`config.mk`:
```
export PLATFORM = asap7
export DESIGN_NAME = control_unit
export DESIGN_NICKNAME = d
export VERILOG_FILES = /design/src/rtl/ctrl_pkg.sv /design/src/rtl/ctrl_outdec.sv /design/src/rtl/control_unit.sv
export SDC_FILE = /design/constraint.sdc
export NUM_CORES = 1
export LEC_CHECK = 0
export BUFFER_PORTS_ARGS = -buffer_cell BUFx2_ASAP7_75t_R
export CORE_UTILIZATION = 30
export CORNER = WC
export CTS_CLUSTER_SIZE = 25
export DETAILED_ROUTE_END_ITERATION = 12
export PLACE_DENSITY = 0.55
export SYNTH_ARGS = -nofsm -noshare
export SYNTH_HDL_FRONTEND = slang
export SYNTH_SLANG_ARGS = --single-unit
```
`constraint.sdc`:
```
# times in ps, capacitances in fF
create_clock -name clk -period 850 [get_ports clk]
set_input_delay 170 -clock clk [delete_from_list [all_inputs] [get_ports clk]]
set_output_delay 170 -clock clk [all_outputs]
set_load 0.5 [all_outputs]
```
`src/rtl/ctrl_pkg.sv`:
```
// Shared encodings for the accumulator-processor control unit: opcodes, FSM states,
// datapath select codes and the packed control word driven to the datapath.
package ctrl_pkg;

  localparam logic [4:0] OP_NOP   = 5'h00;
  localparam logic [4:0] OP_ADD   = 5'h01;
  localparam logic [4:0] OP_SUB   = 5'h02;
  localparam logic [4:0] OP_AND   = 5'h03;
  localparam logic [4:0] OP_OR    = 5'h04;
  localparam logic [4:0] OP_ADDI  = 5'h05;
  localparam logic [4:0] OP_LDI   = 5'h06;
  localparam logic [4:0] OP_LOAD  = 5'h07;
  localparam logic [4:0] OP_STORE = 5'h08;
  localparam logic [4:0] OP_BEQZ  = 5'h09;
  localparam logic [4:0] OP_BNEZ  = 5'h0A;
  localparam logic [4:0] OP_JUMP  = 5'h0B;
  localparam logic [4:0] OP_HALT  = 5'h1F;

  typedef enum logic [3:0] {
    S_FETCH   = 4'd0,
    S_DECODE  = 4'd1,
    S_MEM_RD  = 4'd2,
    S_ALU_WB  = 4'd3,
    S_LOAD_WB = 4'd4,
    S_MEM_WR  = 4'd5,
    S_IMM_EX  = 4'd6,
    S_BRANCH  = 4'd7,
    S_HALT    = 4'd8
  } state_e;

  localparam logic [2:0] ALU_ADD    = 3'b000;
  localparam logic [2:0] ALU_SUB    = 3'b001;
  localparam logic [2:0] ALU_AND    = 3'b010;
  localparam logic [2:0] ALU_OR     = 3'b011;
  localparam logic [2:0] ALU_PASS_B = 3'b100;

  localparam logic [1:0] SRCB_MEM = 2'b00;
  localparam logic [1:0] SRCB_ONE = 2'b01;
  localparam logic [1:0] SRCB_IMM = 2'b10;

  localparam logic [1:0] PCSRC_ALU = 2'b00;
  localparam logic [1:0] PCSRC_IR  = 2'b10;

  typedef struct packed {
    logic       ir_write;
    logic       pc_write;
    logic       pc_write_cond;
    logic       iord;
    logic       mem_read;
    logic       mem_write;
    logic       acc_write;
    logic       acc_src;
    logic       alu_src_a;
    logic [1:0] alu_src_b;
    logic [2:0] alu_op;
    logic [1:0] pc_source;
    logic       halted;
    logic       illegal;
  } ctrl_word_t;

  function automatic logic is_legal(input logic [4:0] op);
    return (op <= OP_JUMP) || (op == OP_HALT);
  endfunction

  function automatic logic [2:0] alu_op_for(input logic [4:0] op);
    case (op)
      OP_SUB:  return ALU_SUB;
      OP_AND:  return ALU_AND;
      OP_OR:   return ALU_OR;
      default: return ALU_ADD;
    endcase
  endfunction

  // Successor of DECODE; NOP and undefined opcodes both fall back to FETCH.
  function automatic state_e decode_next(input logic [4:0] op);
    case (op)
      OP_ADD, OP_SUB, OP_AND, OP_OR, OP_LOAD: return S_MEM_RD;
      OP_STORE:                               return S_MEM_WR;
      OP_ADDI, OP_LDI:                        return S_IMM_EX;
      OP_BEQZ, OP_BNEZ, OP_JUMP:              return S_BRANCH;
      OP_HALT:                                return S_HALT;
      default:                                return S_FETCH;
    endcase
  endfunction

endpackage

```
`src/rtl/ctrl_outdec.sv`:
```
// Combinational control-word decoder: current state plus opcode (and the Mealy
// inputs MemReady/AccZero) to every datapath enable and select.
module ctrl_outdec
  import ctrl_pkg::*;
(
  input  state_e     state,
  input  logic [4:0] opcode,
  input  logic       mem_ready,
  input  logic       acc_zero,
  output ctrl_word_t cw
);

  always_comb begin
    cw = '0;
    case (state)
      S_FETCH: begin
        cw.mem_read  = 1'b1;
        cw.alu_src_b = SRCB_ONE;
        cw.alu_op    = ALU_ADD;
        cw.pc_source = PCSRC_ALU;
        // IR load and PC+1 commit only in the cycle memory delivers the word.
        cw.ir_write  = mem_ready;
        cw.pc_write  = mem_ready;
      end
      S_DECODE: begin
        cw.illegal = ~is_legal(opcode);
      end
      S_MEM_RD: begin
        cw.mem_read = 1'b1;
        cw.iord     = 1'b1;
      end
      S_ALU_WB: begin
        cw.alu_src_a = 1'b1;
        cw.alu_src_b = SRCB_MEM;
        cw.alu_op    = alu_op_for(opcode);
        cw.acc_write = 1'b1;
      end
      S_LOAD_WB: begin
        cw.acc_write = 1'b1;
        cw.acc_src   = 1'b1;
      end
      S_MEM_WR: begin
        cw.mem_write = 1'b1;
        cw.iord      = 1'b1;
      end
      S_IMM_EX: begin
        cw.alu_src_a = 1'b1;
        cw.alu_src_b = SRCB_IMM;
        cw.alu_op    = (opcode == OP_LDI) ? ALU_PASS_B : ALU_ADD;
        cw.acc_write = 1'b1;
      end
      S_BRANCH: begin
        cw.pc_source = PCSRC_IR;
        case (opcode)
          OP_JUMP: cw.pc_write      = 1'b1;
          OP_BEQZ: cw.pc_write_cond = acc_zero;
          OP_BNEZ: cw.pc_write_cond = ~acc_zero;
          default: ;
        endcase
      end
      S_HALT: begin
        cw.halted = 1'b1;
      end
      default: ;
    endcase
  end

endmodule

```
`src/rtl/control_unit.sv`:
```
// Multi-cycle control FSM for the 16-bit accumulator processor: sequences
// fetch/decode/execute with a ready handshake on every memory access.
module control_unit
  import ctrl_pkg::*;
(
  input  logic       clk,
  input  logic       reset,
  input  logic [4:0] Opcode,
  input  logic       AccZero,
  input  logic       MemReady,
  output logic       IRWrite,
  output logic       PCWrite,
  output logic       PCWriteCond,
  output logic       IorD,
  output logic       MemRead,
  output logic       MemWrite,
  output logic       ACCWrite,
  output logic       ACCSrc,
  output logic       ALUSrcA,
  output logic [1:0] ALUSrcB,
  output logic [2:0] ALUOp,
  output logic [1:0] PCSource,
  output logic       Halted,
  output logic       Illegal
);

  state_e     state_q, state_d;
  logic       in_rst_q, in_rst_d;
  ctrl_word_t cw_raw, cw;

  assign in_rst_d = ~reset;

  always_ff @(posedge clk) begin
    in_rst_q <= in_rst_d;
    if (!reset) state_q <= S_FETCH;
    else        state_q <= state_d;
  end

  // The cycle after a sampled reset is held in FETCH with outputs gated, so a
  // MemReady arriving then cannot start a fetch without its IRWrite.
  always_comb begin
    state_d = state_q;
    if (in_rst_q) begin
      state_d = S_FETCH;
    end else begin
      case (state_q)
        S_FETCH:   if (MemReady) state_d = S_DECODE;
        S_DECODE:  state_d = decode_next(Opcode);
        S_MEM_RD:  if (MemReady) state_d = (Opcode == OP_LOAD) ? S_LOAD_WB : S_ALU_WB;
        S_MEM_WR:  if (MemReady) state_d = S_FETCH;
        S_ALU_WB,
        S_LOAD_WB,
        S_IMM_EX,
        S_BRANCH:  state_d = S_FETCH;
        S_HALT:    state_d = S_HALT;
        default:   state_d = S_FETCH;
      endcase
    end
  end

  ctrl_outdec u_outdec (
    .state     (state_q),
    .opcode    (Opcode),
    .mem_ready (MemReady),
    .acc_zero  (AccZero),
    .cw        (cw_raw)
  );

  assign cw = in_rst_q ? '0 : cw_raw;

  assign IRWrite     = cw.ir_write;
  assign PCWrite     = cw.pc_write;
  assign PCWriteCond = cw.pc_write_cond;
  assign IorD        = cw.iord;
  assign MemRead     = cw.mem_read;
  assign MemWrite    = cw.mem_write;
  assign ACCWrite    = cw.acc_write;
  assign ACCSrc      = cw.acc_src;
  assign ALUSrcA     = cw.alu_src_a;
  assign ALUSrcB     = cw.alu_src_b;
  assign ALUOp       = cw.alu_op;
  assign PCSource    = cw.pc_source;
  assign Halted      = cw.halted;
  assign Illegal     = cw.illegal;

endmodule

```
Word-level counts from Yosys, hierarchy flattened
Memories as Yosys holds them, arrays and structs flattened.
Cells that the tools add are included.
{ "totals": {"ff_bits": 5, "mem_bits_ro": 128, "in_bits": 9, "out_inout_bits": 18, "elab_cells": 58, "n_memories": 1} }
{ "mem_list": {"columns": ["memory", "depth", "word_bits", "read_ports", "rd_ports_with_merged_regs", "write_ports", "line_no", "source"], "rows": [
  ["(name not given)", 32, 4, 1, 0, 0, "ctrl_pkg.sv:76", "case (op)"]
]} }
{ "classes": {"order_cmp": 1, "eq_ne": 20, "muxes": 23, "n_bitwise": 3, "reduce_logical": 8} }
{ "op_table": {"columns": ["op", "count"], "rows": [
  ["$pmux 4 s5", 1],
  ["$mux 18", 1],
  ["$eq 4x3->1 const B", 4],
  ["$eq 5x3->1 const B", 3],
  ["$eq 5x4->1 const B", 3],
  ["$pmux 5 s3", 1],
  ["$mux 4", 3],
  ["$mux 1", 11],
  ["$eq 5x2->1 const B", 2],
  ["$eq 4x2->1 const B", 2],
  ["$reduce_or 2->1", 4],
  ["$mux 3", 2],
  ["$ne 2x2->1 const B", 3],
  ["$pmux 2 s3", 1],
  ["$eq 5x5->1 const B", 1],
  ["$le 5x4->1 const B", 1],
  ["$eq 4x1->1 const B", 1],
  ["$eq 4x4->1 const B", 1],
  ["$logic_not 4->1", 1],
  ["$pmux 1 s2", 2],
  ["$not 1->1", 3],
  ["$reduce_and 3->1", 1],
  ["$reduce_or 3->1", 1],
  ["$mux 2", 1],
  ["$logic_or 1x1->1", 1]
]} }

Depth between registers and ports, before layout
{ "depth": {"ltp_word": 5, "mapped_depth": 6, "ltp_nobuf": 5} }

Cells and area by module
A second synthesis with hierarchy kept.
{ "unflattened": {"cells_unflattened": 111, "hier_area_um2": 11.868} }
{ "modules_own_cells": {"columns": ["mod", "n_inst", "cells_each", "area_per_inst_um2", "seq_area_each_um2"], "rows": [
  ["control_unit", 1, 60, 6.955, 1.458],
  ["ctrl_outdec", 1, 51, 4.913, 0.000]
]} }

Worst setup path after synthesis
Ideal clock, no wire load.
{ "synth_timing": {"path_kind": "input port to output port", "from": "input port Opcode[2]", "to": "output port PCWrite", "arrival_time_ps": 362.3, "required_time_ps": 680.0, "path_slack_ps": 317.7, "stages": 6, "n_path_buf": 2, "cell_sequence": "BUFx3 INVx2 AND3x1 AND3x1 AO32x1 BUFx2"} }
{ "synth_between": {"elab_chain_len": 4} }
{ "synth_lines": {"columns": ["item", "line_no", "source"], "rows": [
  ["from (decl)", "control_unit.sv:8", "input logic [4:0] Opcode,"],
  ["$eq 5x4->1", "ctrl_outdec.sv:54", "case (opcode)"],
  ["$mux 1", "ctrl_outdec.sv:54", null],
  ["$pmux 1 s2", "ctrl_outdec.sv:15", "case (state)"],
  ["$mux 18", "control_unit.sv:69", "assign cw = in_rst_q ? '0 : cw_raw;"],
  ["to (decl)", "control_unit.sv:12", "output logic PCWrite,"]
]} }
Every way passes these cells.

Worst setup path after layout
Ends and elaborated chain as after synthesis.

==> qor.tcl <==
set qor(clock_sink_count) 5
set qor(p_sw_mw) 0.00526
set qor(slowest_stage) {AND3x1_ASAP7_75t_R}
set qor(die_w_um) 7.49
set qor(routed-via-count) 789
set qor(setup_viol_count_final) 0
set qor(multi_input_combinational_cell_area_um2) 5.77
set qor(path_buf_inv) 3
set qor(intPower_mw) 0.0123
set qor(synth_area_um2) 9.04
set qor(final-max-slew-violation-count) 0
set qor(grt_max_degree) 11
set qor(critPathArrivalTime_ps) 388
set qor(gr-total-overflow) 0
set qor(slew_headroom_pct) 59.7
set qor(power.density_mw_per_mm2) 1570
set qor(p_clk_share_pct) 32.3
set qor(ctsResizeCount) 0
set qor(ys_seq_elements) 5
set qor(clock_tree.htree_level_count) 1
set qor(cts-hold-fix-buffers) 0
set qor(global_route_usage_over_all_layers_pct) 4.20
set qor(layout.cells.non_filler) 146
set qor(vias_per_cell) 5.40
set qor(drc_markers) 0
set qor(core_um2) 29.5
set qor(ctsLongestPathBuffers) 2
set qor(period_needed_ps) 558
set qor(place_hpwl_um) 156
set qor(setup.worst_path.end_class) {output port}
set qor(hold_path_class) {register to register}
set qor(hold_viol) 0
set qor(vdd_ir_drop_max_uv) 876
set qor(area_growth_pct) 24.5
set qor(initial_utilization_pct) 30.7
set qor(power.share.switching_pct) 29.7
set qor(worst_path_largest_cell_delay_ps) 44
set qor(fraction_of_final_layout_cells_with_drive_strength_greater_than_1_pct) 44.3
set qor(port-buffer-count) 25
set qor(power_frac_seq_pct) 36.4
set qor(final_antenna_violating_net_count) 0
set qor(diode_count) 0
set qor(filler_cells) 177
set qor(power.leakage_nw) 145
set qor(final.period_utilization_pct) 65.7
set qor(worstMarginPinSlew_ps) 129
set qor(worstPathMaxFanout) 10
set qor(outcome) {complete, no violations}
set qor(die_h_um) 7.49
set qor(clkSlewWorstSetupHoldPaths_ps) 18
set qor(clock.fmax_mhz) 1790
set qor(postCtsSetupRepairBufs) 0
set qor(final_net_count) 116
set qor(place.detailed.instances) 142
set qor(netlist-cell-type-count) 24
set qor(number_of_detailed_routing_iterations_run_before_antenna_repair) 2
set qor(register_area_um2) 1.46
set qor(power.total_mw) 0.0177
set qor(floorplan.rows) 20
set qor(avgSynthCellArea_um2) 0.104
set qor(drt_wl_total_um) 195
set qor(die_area_um2) 56.1
set qor(first_global_vias) 785
set qor(yosysWarnings) 1
set qor(drt_iter0_markers) 10
set qor(timing_worst_setup_path_type) {primary input to output port}
set qor(synth_sequential_area_ratio_pct) 16.1
set qor(tritoncts_clock_tree) {done}
set qor(grt_first_pass_wirelength_um) 319
set qor(gpl.final_weighted_congestion) 0.466
set qor(wire_per_inst_um) 1.34
set qor(crit_path_start_kind) {primary input}
set qor(syn-num-nets) 96
set qor(final_core_utilization_pct) 38.2
set qor(fin_worst_skew_ps) 2.64
set qor(critical_path_required_time_ps) 680
set qor(cts_root_buf) {BUFx2_ASAP7_75t_R}
set qor(fin_tns_setup_ps) 0
set qor(num_io_pins) 27
set qor(post_synth_inst_count) 87
set qor(numCtsBuffers) 3
set qor(list_of_cells_traversed_by_the_critical_path) {BUFx2 -> INVx2 -> AND3x1 -> AND3x1 -> AO32x1 -> BUFx2}
set qor(grt_setup_unrepaired) {no}
set qor(clock_latency_reported_for_the_late_side_of_the_worst_skew_pair_ps) 51
set qor(power.combinational.fraction_pct) 31.3
set qor(drv.max_cap_violation_count) 0
set qor(cpLargestDelayFamily) {buffers and inverters}
## power by group through the flow
stage / registers (mW) / logic [mW] / clock network [mW]
final: 0.00644 / 0.00555 / 0.00573
after global routing: 0.00648 / 0.00590 / 0.00613
after CTS: 0.00645 / 0.00560 / 0.00585
after detailed placement: 0.00659 / 0.00559 / 0
after global placement: 0.00659 / 0.00556 / 0
after floorplan: 0.00609 / 0.00498 / 0
## synth_stat cells
| master | instances | area share, % |
|---|---|---|
| AND2x2_ASAP7_75t_R | 4 | 3.9 |
| AND3x1_ASAP7_75t_R | 15 | 15 |
| AND3x4_ASAP7_75t_R | 1 | 2.3 |
| AND4x1_ASAP7_75t_R | 8 | 9.0 |
| AND5x1_ASAP7_75t_R | 2 | 2.6 |
| AND5x2_ASAP7_75t_R | 1 | 3.2 |
| AO21x1_ASAP7_75t_R | 7 | 6.8 |
| AO32x1_ASAP7_75t_R | 1 | 1.3 |
| AOI21x1_ASAP7_75t_R | 2 | 2.6 |
| BUFx2_ASAP7_75t_R | 3 | 2.4 |
| BUFx3_ASAP7_75t_R | 3 | 2.9 |
| BUFx6f_ASAP7_75t_R | 4 | 6.5 |
| DFFHQNx1_ASAP7_75t_R | 5 | 16 |
| INVx1_ASAP7_75t_R | 12 | 5.8 |
| INVx2_ASAP7_75t_R | 3 | 1.9 |
| NAND2x1_ASAP7_75t_R | 2 | 1.9 |
| NOR2x1_ASAP7_75t_R | 2 | 1.9 |
| OA211x2_ASAP7_75t_R | 2 | 2.6 |
| OA21x2_ASAP7_75t_R | 5 | 5.6 |
| OR2x2_ASAP7_75t_R | 1 | 0.97 |
| OR3x1_ASAP7_75t_R | 1 | 0.97 |
| TIELOx1_ASAP7_75t_R | 1 | 0.48 |
| XOR2x1_ASAP7_75t_R | 1 | 1.9 |
| XOR2x2_ASAP7_75t_R | 1 | 1.8 |
## routing by layer
layer  wire length, µm  GRT usage (%)  up-vias
M1                   -              -      332
M2                  77           8.88      402
M3                  88           7.59       39
M4                  16           1.60       16
M5                  13           2.67        0
M6                   0              0        0
M7                   0              0        -
## cells by family (layout without fill, tap and decap cells)
group	count (synthesis)	count (layout)	share of synthesized area, %
AND/OR/NAND/NOR	37	37	41.3
AO/OA/AOI/OAI	17	17	18.9
buffers and inverters	25	44	19.5
flip-flops	5	5	16.1
XOR/XNOR	2	2	3.71
other	1	1	0.484
## metrics by stage
stage / hold slack (ps) / area (µm²) / setup WS, ps
floorplan: 110 / 9.04 / 318
global placement: 126 / 11.0 / 298
detailed placement: 127 / 11.0 / 293
CTS: 127 / 11.3 / 293
global route: 131 / 11.3 / 282
finish: 124 / 11.3 / 292
## area by class of cell
class	instances	area share, %
clock buffer	4	2.59
tap	40	10.4
tie	1	0.389
inverter	15	6.22
sequential	5	13.0
multi-input combinational	56	51.3
timing repair buffer	25	16.2
## placed cells by master (no fill, tap or decap)
cell type	n
AOI21x1_ASAP7_75t_R	2
AO21x1_ASAP7_75t_R	7
INVx1_ASAP7_75t_R	12
AND2x2_ASAP7_75t_R	4
OR3x1_ASAP7_75t_R	1
AO32x1_ASAP7_75t_R	1
TIELOx1_ASAP7_75t_R	1
AND5x2_ASAP7_75t_R	1
XOR2x2_ASAP7_75t_R	1
DFFHQNx1_ASAP7_75t_R	5
NAND2x1_ASAP7_75t_R	2
OA211x2_ASAP7_75t_R	2
AND4x1_ASAP7_75t_R	8
AND3x4_ASAP7_75t_R	1
XOR2x1_ASAP7_75t_R	1
AND3x1_ASAP7_75t_R	15
OA21x2_ASAP7_75t_R	5
BUFx2_ASAP7_75t_R	29
NOR2x1_ASAP7_75t_R	2
INVx2_ASAP7_75t_R	3
OR2x2_ASAP7_75t_R	1
AND5x1_ASAP7_75t_R	2
## sequential cells by signal (all words and copies together), names as in the netlist
signal	flops
in_rst_q	1
state_q	4
## worst paths after layout
| check | from | end | slack, ps | depth (start not counted) |
|---|---|---|---|---|
| hold / removal | in_rst_q | state_q[3] | 124 | 1 |
| setup reg to reg | state_q[0] | state_q[3] | 515 | 5 |
| hold reg to reg | in_rst_q | state_q[3] | 124 | 1 |
| setup / recovery | Opcode[2] | PCWrite | 292 | 6 |
Note: power is estimated with default switching activity, not from simulation.
